`config.mk`:
```
export PLATFORM = asap7
export DESIGN_NAME = serial_addsub
export DESIGN_NICKNAME = d
export VERILOG_FILES = /design/src/rtl/serial_addsub_pkg.sv /design/src/rtl/serial_addsub_cell.sv /design/src/rtl/serial_addsub.sv
export SDC_FILE = /design/constraint.sdc
export NUM_CORES = 1
export LEC_CHECK = 0
export BUFFER_PORTS_ARGS = -buffer_cell BUFx2_ASAP7_75t_R
export CAP_MARGIN = 5
export CORE_MARGIN = 1
export CORE_UTILIZATION = 40
export CORNER = TC
export CTS_BUF_LIST = BUFx4_ASAP7_75t_R BUFx8_ASAP7_75t_R
export CTS_CLUSTER_DIAMETER = 5
export DETAILED_ROUTE_END_ITERATION = 10
export PLACE_DENSITY = 0.61
export SETUP_SLACK_MARGIN = 50.0
export SLEW_MARGIN = 10
export SYNTH_ARGS = -nofsm -noshare
export SYNTH_HDL_FRONTEND = slang
export SYNTH_SLANG_ARGS = --single-unit
```
`constraint.sdc`:
```
# times in ps, capacitances in fF
create_clock -name clk -period 240 [get_ports clk]
set_clock_uncertainty 15 [all_clocks]
set_input_delay 0 -clock clk [delete_from_list [all_inputs] [get_ports clk]]
set_output_delay 0 -clock clk [all_outputs]
set_load 1 [all_outputs]
```
`src/rtl/serial_addsub_pkg.sv`:
```
// Shared types and mode encodings for the bit-serial adder/subtractor.
package serial_addsub_pkg;

    typedef enum logic [1:0] {
        IDLE = 2'd0,
        RUN  = 2'd1,
        DONE = 2'd2
    } state_e;

    localparam logic MODE_ADD = 1'b0;
    localparam logic MODE_SUB = 1'b1;

    // Two's-complement overflow from the operand sign bits and the result sign bit.
    function automatic logic ovf_rule(input logic mode, input logic a_msb,
                                      input logic b_msb, input logic s_msb);
        if (mode == MODE_SUB) begin
            return (a_msb != b_msb) && (s_msb != a_msb);
        end
        return (a_msb == b_msb) && (s_msb != a_msb);
    endfunction

endpackage

```
`src/rtl/serial_addsub_cell.sv`:
```
// One-bit full adder/subtractor: carry out in add mode, borrow out in subtract mode.
module serial_addsub_cell
    import serial_addsub_pkg::*;
(
    input  logic ai,
    input  logic bi,
    input  logic ci,
    input  logic a_ns,
    output logic sum,
    output logic co
);

    logic prop;

    assign prop = ai ^ bi;
    assign sum  = prop ^ ci;

    always_comb begin
        co = 1'b0;
        if (a_ns == MODE_SUB) begin
            co = (~ai & bi) | (ci & ~prop);
        end else begin
            co = (ai & bi) | (ci & prop);
        end
    end

endmodule

```
`src/rtl/serial_addsub.sv`:
```
// Bit-serial add/subtract of two WIDTH-bit operands, LSB first, one bit per clock.
// Optional zero flag output z enabled by defining SERIAL_ADDSUB_ZFLAG_EN.
module serial_addsub
    import serial_addsub_pkg::*;
#(
    parameter int unsigned WIDTH = 8
) (
    input  logic             clk,
    input  logic             rst,
    input  logic             start,
    input  logic             a_ns,
    input  logic [WIDTH-1:0] a,
    input  logic [WIDTH-1:0] b,
    output logic             busy,
    output logic             done,
    output logic [WIDTH-1:0] s,
    output logic             cout,
`ifdef SERIAL_ADDSUB_ZFLAG_EN
    output logic             ovf,
    output logic             z
`else
    output logic             ovf
`endif
);

    localparam int unsigned CNT_W = $clog2(WIDTH) + 1;

    state_e           state_q;
    logic [WIDTH-1:0] a_sh_q;
    logic [WIDTH-1:0] b_sh_q;
    logic [WIDTH-2:0] res_q;
    logic             mode_q;
    logic             carry_q;
    logic [CNT_W-1:0] cnt_q;
`ifdef SERIAL_ADDSUB_ZFLAG_EN
    logic             nz_q;
`endif

    logic             sum_d;
    logic             carry_d;
    logic [WIDTH-1:0] res_d;
    logic             ovf_d;
    logic             last_c;

    serial_addsub_cell u_cell (
        .ai   (a_sh_q[0]),
        .bi   (b_sh_q[0]),
        .ci   (carry_q),
        .a_ns (mode_q),
        .sum  (sum_d),
        .co   (carry_d)
    );

    // Bits collected so far live in res_q; the new sum bit enters from the MSB side.
    assign res_d  = {sum_d, res_q};
    assign last_c = (cnt_q == CNT_W'(WIDTH - 1));
    // On the last bit the cell inputs are the operand sign bits and sum_d is the result sign.
    assign ovf_d  = ovf_rule(mode_q, a_sh_q[0], b_sh_q[0], sum_d);

    always_ff @(posedge clk) begin
        if (rst) begin
            state_q <= IDLE;
            a_sh_q  <= '0;
            b_sh_q  <= '0;
            res_q   <= '0;
            mode_q  <= MODE_ADD;
            carry_q <= 1'b0;
            cnt_q   <= '0;
            busy    <= 1'b0;
            done    <= 1'b0;
            s       <= '0;
            cout    <= 1'b0;
            ovf     <= 1'b0;
`ifdef SERIAL_ADDSUB_ZFLAG_EN
            nz_q    <= 1'b0;
            z       <= 1'b0;
`endif
        end else begin
            case (state_q)
                IDLE: begin
                    done <= 1'b0;
                    if (start) begin
                        a_sh_q  <= a;
                        b_sh_q  <= b;
                        mode_q  <= a_ns;
                        carry_q <= 1'b0;
                        cnt_q   <= '0;
                        busy    <= 1'b1;
                        state_q <= RUN;
`ifdef SERIAL_ADDSUB_ZFLAG_EN
                        nz_q    <= 1'b0;
`endif
                    end
                end
                RUN: begin
                    carry_q <= carry_d;
                    res_q   <= res_d[WIDTH-1:1];
                    a_sh_q  <= a_sh_q >> 1;
                    b_sh_q  <= b_sh_q >> 1;
                    cnt_q   <= cnt_q + CNT_W'(1);
`ifdef SERIAL_ADDSUB_ZFLAG_EN
                    nz_q    <= nz_q | sum_d;
`endif
                    if (last_c) begin
                        s       <= res_d;
                        cout    <= carry_d;
                        ovf     <= ovf_d;
                        busy    <= 1'b0;
                        done    <= 1'b1;
                        state_q <= DONE;
`ifdef SERIAL_ADDSUB_ZFLAG_EN
                        z       <= ~(nz_q | sum_d);
`endif
                    end
                end
                DONE: begin
                    done    <= 1'b0;
                    state_q <= IDLE;
                end
                default: begin
                    busy    <= 1'b0;
                    done    <= 1'b0;
                    state_q <= IDLE;
                end
            endcase
        end
    end

endmodule

```
## After elaboration in Yosys (flattened, before gate mapping)

Cells that the tools add are included.

- Memories: 0
- Memory bits (read-only): 0
- RAM bits: 0
- Bits in latches: 0
- Flip-flop bits (word level): 43

- $mul: 0
- Shift operators: 0
- Add/subtract/negate cells: 1
- Bitwise operators: 12
- Equal/unequal tests: 8
- Div/mod/pow operators: 0
- Mux-type cells: 18
- Order comparisons: 0
- Reduce and logical (&&, ||, !) cells: 10

Operator list:

| cell | number |
|---|---|
| case mux 8 bit (2 select lines) | 2 |
| two-way mux 8 bit | 2 |
| case mux 4 bit (2 select lines) | 1 |
| AND reduction 2 bit | 4 |
| two-way mux 1 bit | 7 |
| adder 4 x 1 -> 4 bit (second input constant) | 1 |
| AND 1 bit | 4 |
| equality test 4 x 3 -> 1 bit (second input constant) | 1 |
| two-way mux 2 bit | 2 |
| two-way mux 4 bit | 1 |
| != test 2 bit (second input constant) | 2 |
| NOT 1 bit | 4 |
| case mux 2 bit (2 select lines) | 1 |
| case mux 1 bit (3 select lines) | 1 |
| AND reduction 3 bit | 1 |
| equality test 2 x 1 -> 1 bit (second input constant) | 1 |
| equality test 2 bit (second input constant) | 1 |
| logical AND 1 bit | 2 |
| zero test 2 bit | 1 |
| != test 1 bit | 2 |
| bitwise OR 1 bit | 2 |
| case mux 1 bit (2 select lines) | 1 |
| nonzero test 2 bit | 1 |
| OR reduction 2 bit | 1 |
| 2 further kinds | 3 |

## Depth between registers and ports, before layout

Gate-level depths: netlist of the first run.

- Depth in word-level cells: 6
- Depth in mapped cells: 6
- Depth with buffers taken out: 4

## By module

From an unflattened synthesis of the first run, not the netlist that was laid out.

- Cells, all modules: 210
- Area, all modules: 29.524 um2

Modules (own cells, without submodules):

| module | times used | cells each | seq. area each (um2) | area an instance (um2) |
|---|---|---|---|---|
| serial_addsub | 1 | 206 | 12.539 | 28.868 |
| serial_addsub_cell | 1 | 4 | 0.000 | 0.656 |

## Least setup slack after synthesis of the first run

No wires, ideal clock.

- Path kind: register to register
- Start point: register state_q[0]
- End point: register cnt_q[2]
- Clock period less this slack: 254.1 ps
- Arrival time: 217.5 ps
- Library setup time: 21.6 ps
- Cell stages (with the launch flop): 7
- Path slack: -14.1 ps
- Cells stage by stage: DFFHQNx1 > INVx1 > BUFx2 > AND2x2 > BUFx3 > OR3x1 > AOI21x1

- Longest elaborated chain between the ends: 3
- Elaborated cells on any way between the ends: 6
- Classes of those cells: 2 x eq/ne; 1 x mux; 3 x reduce/logical

Ends and longest elaborated chain:

| item | RTL line | RTL |
|---|---|---|
| from (decl) | serial_addsub.sv:28 | `state_e state_q;` |
| from (signal assigned) | serial_addsub.sv:62 | `state_q <= IDLE;` |
| from (signal assigned) | serial_addsub.sv:89 | `state_q <= RUN;` |
| from (signal assigned) | serial_addsub.sv:110 | `state_q <= DONE;` |
| equality test 2 x 1 -> 1 bit / zero test 2 bit (equally long branches) | serial_addsub.sv:79 | `case (state_q)` |
| nonzero test 2 bit (no line) / != test 2 bit (equally long branches) | - |  |
| AND reduction 2 bit (no line) | - |  |
| to (signal assigned) | serial_addsub.sv:100 | `cnt_q <= cnt_q + CNT_W'(1);` |
| to (decl) | serial_addsub.sv:34 | `logic [CNT_W-1:0] cnt_q;` |

Several ways; a longest one is shown, not always the timed one.
A chain may end at the register's enable or synchronous reset.

## Final worst setup path of the first run

- Start point: register cnt_q[2]
- End point: register s[2]

- Longest elaborated chain between the ends: 2

Ends and longest elaborated chain:

| item | RTL line | RTL |
|---|---|---|
| equality test 4 x 3 -> 1 bit | serial_addsub.sv:56 | `assign last_c = (cnt_q == CNT_W'(WIDTH - 1));` |
| AND reduction 2 bit (no line) | - |  |
| to (signal assigned) | serial_addsub.sv:105 | `s <= res_d;` |
| to (decl) | serial_addsub.sv:16 | `output logic [WIDTH-1:0] s,` |

Every way passes these cells.

==> results of run 1 <==
[repair_timing]
| item | in CTS | in global routing |
|---|---|---|
| setup buffers | 17 | 7 |
| pin swaps | 20 | 20 |
| hold buffers | 41 | 0 |
| endpoints found under the hold margin | 27 | 0 |
| gates cloned | 6 | 1 |
| resized for setup | 35 | 18 |
| endpoints found under the setup margin | 42 | 43 |
[metrics by stage]
stage	hold slack (ps)	setup TNS [ps]
final	2.391	0
after global routing	2.767	0
after detailed placement	22.31	0
after global placement	21.96	0
after floorplan	-5.767	-19.28
after CTS	2.688	0
[routing by layer]
metal	vias to the layer above	part of all wire	wire, um	track usage
M1	938	-	-	-
M2	1207	0.40	225	0.1495
M3	97	0.47	263	0.1251
M4	23	0.079	44	0.01690
M5	0	0.045	25	0.03021
M6	0	0	0	0
M7	-	0	0	0
[sequential cells by signal (all words and copies together), names as in the netlist]
name	count
done	1
cout	1
b_sh_q	8
carry_q	1
mode_q	1
cnt_q	4
a_sh_q	8
state_q	2
busy	1
res_q	7
ovf	1
s	8
[how the worst min path moves through the flow]
stage          start   endpoint  slack, ps  cells after the start
2_1_floorplan    rst   res_q[6]         -6                      2
3_3_place_gp    a_ns     mode_q         22                      2
3_5_place_dp    a_ns     mode_q         22                      2
4_1_cts        start  b_sh_q[7]          3                      5
5_1_grt        start  a_sh_q[7]          3                      5
6_report       start  b_sh_q[7]          2                      5
[where the power goes]
part / switching, mW / total [mW] / internal (mW)
registers: 0.00763 / 0.234 / 0.226
clock network: 0.0668 / 0.114 / 0.0470
logic: 0.0446 / 0.106 / 0.0612
[cell families after synthesis]
family,count (synthesis)
compound gates,69
simple gates,49
flops,43
buf+inv,41
xor+xnor,4
[area by class of cell]
| class | instances | area (sq um) |
|---|---|---|
| Sequential cell | 43 | 12.54 |
| Inverter | 26 | 1.166 |
| Timing Repair Buffer | 116 | 10.88 |
| Clock inverter | 1 | 0.07290 |
| Clock buffer | 6 | 0.6124 |
| Tap cell | 62 | 1.808 |
| Multi-Input combinational cell | 124 | 15.48 |
| Fill cell | 360 | 27.95 |
[critical path: stages, from the launching register on]
cell      delay, ps
DFFHQNx1         56
OR3x1            33
OR4x2            51
BUFx6f           27
NAND2x1          11
OA211x2          27
[layout by cell type (no fill, tap or decap)]
master    synthesis  final
AND2x2            6      4
AND2x4            0      2
AND2x6            0      1
AND3x1            5      5
AND5x2            1      2
AO21x1           12     12
AO221x1           1      1
AO32x1            2      2
AOI211x1         16     16
AOI21x1           5      5
AOI221x1          1      1
BUFx12f           0      4
BUFx2            11     72
BUFx3             2     21
BUFx4             0      6
BUFx4f            0      1
BUFx6f            2     18
DFFHQNx1         43     43
INVx1            26     24
INVx2             0      2
INVx3             0      1
NAND2x1          29     13
NAND2x2           0     16
NOR2x2            0      1
OA211x2          29     29
OA21x2            1      1
OAI21x1           2      2
OR2x2             1      1
OR3x1             4      4
OR4x1             1      1
OR4x2             1      1
XNOR2x2           4      4
==> results.json, run 1 <==
{
  "status": "completed",
  "r2r_start": "cnt_q[2]",
  "grt_max_degree": 23,
  "clk_pin_slew_ps": 24,
  "drive_above_1_share": 0.5918,
  "slew_headroom": 0.6169,
  "row_count": 31,
  "crit_path_max_fanout": 8,
  "die_w_um": 10.49,
  "core_area_sq_um": 70.51,
  "synth_most_common_cell": "DFFHQNx1",
  "r2r_slack_ps": 7,
  "leakage_nw": 40.77,
  "post-place-ws_ps": 6.112,
  "synthTopCellsByCount": "DFFHQNx1, NAND2x1, OA211x2",
  "io_pins": 32,
  "grt_pass1_wl_um": 943,
  "startpoint": "cnt_q[2]",
  "chipHeight_um": 10.49,
  "fin_util": 0.6036,
  "wl_per_cell_um": 1.479,
  "yosysWarnings": 1,
  "drv_slew": 0,
  "synth_area_sq_um": 28.85,
  "setup_ws_ps": 6.978,
  "synth-simple-area-share": 0.1572,
  "drc": 0,
  "yosysTopAreaCellShare": 0.4346,
  "finalInstanceArea_sq_um": 42.56,
  "vias": 2265,
  "worstMarginPinSlew_ps": 122.6,
  "gr-total-overflow": 0,
  "timing.rr.end": "s[2]",
  "ant_nets": 0,
  "synth_compound_area_frac": 0.3027,
  "powerDensity_mw_per_mm2": 10660,
  "synth_comb_area_leader": "compound AO/OA/AOI/OAI gates",
  "cts_max_level": 2,
  "timing.fmax_mhz": 4291,
  "synth_cells": 206,
  "final_nets": 336,
  "initial_core_util": 0.4092,
  "cts_inserted_buffers": 5,
  "hold_path.class": "primary input to register",
  "maxCapViolCount": 0,
  "critPathLaunchType": "register",
  "dr.pass1.iters": 3,
  "synth_xor_xnor_area_share": 0.02223,
  "hold_viol": 0,
  "worstSetupEndpoint": "s[2]",
  "grt_setup_unrepaired": "true",
  "cts_root_buffer": "BUFx4",
  "min_period_ps": 233.0,
  "first_global_vias": 2191,
  "clockBufferDepth": 2,
  "clk_latency_ps": 56,
  "dp_hpwl_um": 330.2,
  "final_cells": 378,
  "placed_cells": 299,
  "die-area_sq_um": 110.1,
  "p_total_mw": 0.4535,
  "ir_worst_vdd_v": 0.002740,
  "fin_crit_sh": 0.9709,
  "end_kind": "register",
  "cp.required_ps": 270,
  "clkSinkCount": 43,
  "numPortBuffers": 31,
  "place.gp.congestion": 0.4965,
  "setup_viol": 0,
  "crit_type": "register to register",
  "wl_um": 559,
  "first_iter_violations": 58,
  "ys_types": 24,
  "grt_usage": 0.06568,
  "area_growth_pct": 47.50,
  "synth-seq-cells": 43,
  "synth_fp_nets": 226,
  "place_area_sq_um": 33.20,
  "via_per_inst": 5.992,
  "synth.area.top_cells": "DFFHQNx1, OA211x2, AOI211x1, NAND2x1, INVx1",
  "synth_ff_type": "DFFHQNx1",
  "reg2reg_depth": 5,
  "critPathArrivalTime_ps": 263,
  "syn_avg_cell_area_sq_um": 0.1401,
  "yosysSeqAreaShare": 0.4346,
  "cts_tree": "built",
  "antennaDiodeCount": 0,
  "synth_top_cell_by_area": "DFFHQNx1",
  "async_reset_ff_frac": 0,
  "synthAdderAreaFrac": 0
}
No activity file was read; power rests on OpenSTA's default activity.
==> run 2: changes to the inputs <==
- SYNTH_HIERARCHICAL: not set -> 1
- SYNTH_MINIMUM_KEEP_SIZE: not set -> 0
==> run 2 against run 1 <==
  * First-iteration DRC count grew 24%
  * Worst setup slack worse by 0.093 ps
  * Synthesized area rose by 2.3%
  * Via count is essentially flat
  * Utilization decreased by 2.0 points
  * Global-route usage up 0.18 points
  * Fmax about the same
  * Critical path depth fell by 1
  * Highest routed layer unchanged
==> results.json, run 2 <==
{
  "place.gp.congestion": 0.5017,
  "die-area_sq_um": 112.2,
  "syn_avg_cell_area_sq_um": 0.1406,
  "p_sw_frac": 0.2666,
  "antennaDiodeCount": 0,
  "yosysWarnings": 33,
  "place_area_sq_um": 33.34,
  "hold_path.class": "primary input to register",
  "vias": 2264,
  "critPathArrivalTime_ps": 262,
  "fin_crit_sh": 0.9713,
  "slew_headroom": 0.5693,
  "worstMarginPinSlew_ps": 137.8,
  "yosysTopAreaCellShare": 0.4247,
  "fin_util": 0.5839,
  "cts_tree": "built",
  "crit_type": "register to register",
  "clkSinkCount": 43,
  "clockBufferDepth": 2,
  "placed_cells": 299,
  "whs_ps": 1.271,
  "timing.fmax_mhz": 4290,
  "row_count": 31,
  "leakage_nw": 39.64,
  "synth_area_sq_um": 29.52,
  "r2r_slack_ps": 7,
  "drv_slew": 0,
  "synthTopCellsByCount": "DFFHQNx1, NAND2x1, OA211x2",
  "ir_worst_vdd_v": 0.003164,
  "first_global_vias": 2105,
  "p_clk_frac": 0.272,
  "finalInstanceArea_sq_um": 41.70,
  "synth_cells": 210,
  "drive_above_1_share": 0.5601,
  "combPwrFrac": 0.216,
  "cts_root_buffer": "BUFx4",
  "grt_max_degree": 24,
  "m4WireLength_um": 52,
  "maxCapViolCount": 0,
  "hold_viol": 0,
  "wl_um": 603,
  "synth.area.top_cells": "DFFHQNx1, OA211x2, NAND2x1, AOI211x1, INVx1",
  "cts_max_level": 2,
  "p_int_mw": 0.3370,
  "async_reset_ff_frac": 0,
  "wl_per_cell_um": 1.595,
  "synth_top_cell_by_area": "DFFHQNx1",
  "yosysSeqAreaShare": 0.4247,
  "switchingPower_mw": 0.1225,
  "cp.required_ps": 269,
  "synth_fp_nets": 230,
  "final_cells": 378,
  "most-common-layout-cells": "BUFx2, DFFHQNx1, NAND2x1, OA211x2, INVx1",
  "ys_types": 28,
  "dr.pass1.iters": 4,
  "io_pins": 32,
  "die_w_um": 10.59,
  "route.m3.wl_um": 289,
  "crit_path_max_fanout": 8,
  "layout_commonest_cell": "BUFx2",
  "numPortBuffers": 31,
  "ant_nets": 0,
  "m2_length_um": 244,
  "clk_pin_slew_ps": 25,
  "gr-total-overflow": 0,
  "clk_latency_ps": 57,
  "critPathLaunchType": "register",
  "core_area_sq_um": 71.41,
  "via_per_inst": 5.989,
  "grt_pass1_wl_um": 961,
  "synth_ff_type": "DFFHQNx1",
  "area_growth_pct": 41.24,
  "setup_viol": 0,
  "cts_inserted_buffers": 5,
  "synth-seq-cells": 43,
  "first_iter_violations": 72,
  "setup_tns_ps": 0,
  "synth_most_common_cell": "DFFHQNx1",
  "initial_core_util": 0.4134,
  "powerDensity_mw_per_mm2": 11020,
  "final_nets": 335,
  "drc": 0,
  "seqPwrFrac": 0.512,
  "grt_setup_unrepaired": "true",
  "dp_hpwl_um": 339.4,
  "largestRegisters": "a_sh_q (8), b_sh_q (8), s (8)",
  "grt_usage": 0.06747,
  "chipHeight_um": 10.59,
  "status": "completed",
  "min_period_ps": 233.1,
  "end_kind": "register"
}
-- run 2: cell types whose count changed after synthesis, sizes merged, moves of 3 or more --
cell   change
AO21      -10
AO22       +4
AOI21      -3
NAND2      +5
OA21       +4
OA211      +3
-- run 2: final cells by class --
type	instances	area [sq um]
Fill cell	366	29.71
Multi-Input combinational cell	132	15.98
Sequential cell	43	12.55
Timing Repair Buffer	105	9.229
Tap cell	62	1.808
Inverter	28	1.312
Clock buffer	6	0.6853
Clock inverter	2	0.1312
-- run 2: worst max-delay path, stage by stage (launching register included) --
cell and delay, ps:
DFFHQNx2 83, BUFx6f 34, AND2x6 32, AO221x1 39
OAI21x1 14
-- run 2: power by group through the flow --
stage,Clock (mW),Sequential (mW),Combinational (mW)
finish,0.125,0.235,0.0993
global route,0.133,0.236,0.104
CTS,0.125,0.235,0.0965
detailed placement,0,0.244,0.0691
global placement,0,0.244,0.0688
floorplan,0,0.243,0.0625
-- run 2: cells by family after synthesis --
| kind of cell | Yosys count | share of synthesized area |
|---|---|---|
| AOI/OAI and AO/OA | 63 | 0.2790 |
| DFF | 43 | 0.4247 |
| and+or+nand+nor | 55 | 0.1704 |
| adders and majority gates | 1 | 0.004444 |
| xor gates and xnor gates | 5 | 0.02864 |
| buffers and inverters | 43 | 0.09284 |
-- run 2: worst paths after layout --
kind                            startpoint   endpoint  depth (start not counted)
worst min-delay path                  a[3]  a_sh_q[3]                          6
worst max-delay path            state_q[1]   cnt_q[3]                          4
worst max register to register  state_q[1]   cnt_q[3]                          4
worst min register to register   b_sh_q[2]  b_sh_q[1]                          1
-- run 2: repair_timing --
| item | CTS | global route |
|---|---|---|
| endpoints found under the hold margin | 24 | 0 |
| setup buffers | 17 | 3 |
| hold buffers | 40 | 0 |
| gates resized for setup | 23 | 10 |
| endpoints found under the setup margin | 43 | 43 |
| pin swaps | 10 | 16 |
| cloned | 10 | 1 |
-- run 2: per-stage QoR --
step	total power, mW	worst slack (ps)
after floorplan	0.3056	0.1812
after global placement	0.3131	3.343
after detailed placement	0.3133	3.030
after CTS	0.4569	9.280
after global routing	0.4725	-1.396
final	0.4595	6.884
-- run 2: routing by layer --
layer	vias to the layer above	part of all wire	track usage
M5	0	0.028	0.01850
M1	934	-	-
M4	21	0.086	0.02286
M2	1189	0.40	0.1533
M7	-	0	0
M3	120	0.48	0.1332
M6	0	0	0
==> run 3: changes to the inputs <==
- PLACE_DENSITY: 0.61 -> 0.62
==> run 3 against run 2 <==
  * Global-route usage grew 0.28 points
  * Count of clock-buffer cells in the layout is the same
  * Wire length grew 1.3%
  * Register-to-register slack gained 2 ps
  * Critical endpoint is now ovf
  * Highest routed layer unchanged
  * Utilization grew 1.1 points
  * Critical path depth grew 2
  * Sequential share of layout area shrank 0.57 points
  * Final cell count grew 1.1%
==> results.json, run 3 (same netlist as run 2, synthesis figures left out) <==
{
  "clockBufferDepth": 2,
  "setup_tns_ps": 0,
  "fin_crit_sh": 0.9624,
  "p_int_mw": 0.3328,
  "clkSinkCount": 43,
  "critPathLaunchType": "register",
  "most-common-layout-cells": "BUFx2, DFFHQNx1, OA211x2",
  "switchingPower_mw": 0.1174,
  "grt_setup_unrepaired": "true",
  "r2r_slack_ps": 9,
  "dr.pass1.iters": 3,
  "leakage_nw": 40.85,
  "setup_viol": 0,
  "seqPwrFrac": 0.523,
  "crit_path_max_fanout": 3,
  "busiest_layer": "M2",
  "ant_nets": 0,
  "io_pins": 32,
  "grt_max_degree": 17,
  "via_per_inst": 5.969,
  "wl_per_cell_um": 1.599,
  "drv_slew": 0,
  "cts_root_buffer": "BUFx4",
  "dp_hpwl_um": 339.1,
  "cts_inserted_buffers": 5,
  "grt_usage": 0.07032,
  "die_w_um": 10.59,
  "critPathArrivalTime_ps": 258,
  "status": "completed",
  "cts_max_level": 2,
  "numPortBuffers": 31,
  "finalInstanceArea_sq_um": 42.46,
  "core_area_sq_um": 71.41,
  "cts_tree": "built",
  "crit_type": "register to register",
  "grt_pass1_wl_um": 999,
  "fill_cells": 362,
  "min_period_ps": 231.0,
  "row_count": 31,
  "setup_ws_ps": 9.030,
  "startpoint": "a_sh_q[0]",
  "worstSetupEndpoint": "ovf",
  "hold_path.class": "primary input to register",
  "initial_core_util": 0.4134,
  "area_growth_pct": 43.81,
  "p_sw_frac": 0.2607,
  "timing.fmax_mhz": 4330,
  "end_kind": "register",
  "drc": 0,
  "grt_use_m2": 0.1552,
  "p_clk_frac": 0.242,
  "first_global_vias": 2224,
  "gr-total-overflow": 0,
  "grtUsagem4": 0.02467,
  "place.gp.congestion": 0.5046,
  "layout_commonest_cell": "BUFx2",
  "grt.m3_usage": 0.1413,
  "post-place-ws_ps": 2.651,
  "clk_pin_slew_ps": 23,
  "slew_headroom": 0.7908,
  "hold_viol": 0,
  "final_nets": 341,
  "powerDensity_mw_per_mm2": 10600,
  "place_area_sq_um": 33.87,
  "largestRegisters": "a_sh_q (8), b_sh_q (8), s (8)",
  "drive_above_1_share": 0.5750,
  "vias": 2280,
  "r2r_start": "a_sh_q[0]",
  "combPwrFrac": 0.235,
  "reg2reg_depth": 6,
  "timing.rr.end": "ovf",
  "wl_um": 611,
  "clk_latency_ps": 56,
  "worstMarginPinSlew_ps": 66.94,
  "chipHeight_um": 10.59,
  "ir_worst_vdd_v": 0.003143,
  "whs_ps": 3.464,
  "maxCapViolCount": 0,
  "die-area_sq_um": 112.2,
  "cp.required_ps": 267,
  "first_iter_violations": 79,
  "antennaDiodeCount": 0
}
[run 3: critical path, cell delays in order (launching register included)]
cell and delay, ps:
DFFHQNx1 61, INVx2 13, XNOR2x1 24, XNOR2x1 26
OR3x1 28, OA211x2 36, AOI211x1 15
[run 3: worst min-delay path by stage]
stage / from / endpoint / slack [ps] / depth (start not counted)
finish: a[2] / a_sh_q[2] / 3 / 6
global route: a[2] / a_sh_q[2] / 4 / 6
CTS: a[2] / a_sh_q[2] / 2 / 6
detailed placement: rst / cnt_q[2] / 11 / 2
global placement: rst / cnt_q[2] / 10 / 2
floorplan: rst / cnt_q[3] / 3 / 2
[run 3: final cells by class]
| type | instances | area [sq um] | share of cell area |
|---|---|---|---|
| clock buffer | 6 | 0.6124 | 0.01442 |
| inverter | 28 | 1.341 | 0.03159 |
| multi-input combinational | 130 | 15.88 | 0.3740 |
| sequential | 43 | 12.54 | 0.2953 |
| tap | 62 | 1.808 | 0.04258 |
| timing repair buffer | 113 | 10.28 | 0.2421 |
[run 3: repair_timing]
action | CTS | global route
endpoints found under the setup margin | 40 | 42
gates resized for setup | 30 | 10
pin swaps | 20 | 28
cloned | 7 | 1
hold buffers | 40 | 0
hold endpoints to repair | 27 | 0
setup buffers | 21 | 2
[run 3: routing by layer]
metal | wire length, um | vias to the layer above
M1 | - | 942
M2 | 252 | 1222
M3 | 292 | 92
M4 | 46 | 24
M5 | 21 | 0
M6 | 0 | 0
M7 | 0 | -
[run 3: through the flow]
step	instances	utilization	total power, mW
3_5_place_dp	305	0.4743	0.3149
6_report	382	0.5945	0.4502
4_1_cts	379	0.5845	0.4472
3_3_place_gp	305	0.4743	0.3146
5_1_grt	382	0.5945	0.4624
2_1_floorplan	210	-	0.3056
[run 3: power by group through the flow]
stage	Combinational, mW	Clock (mW)	Sequential, mW
6_report	0.106	0.109	0.235
5_1_grt	0.110	0.116	0.236
4_1_cts	0.101	0.111	0.235
3_5_place_dp	0.0711	0	0.244
3_3_place_gp	0.0707	0	0.244
2_1_floorplan	0.0625	0	0.243
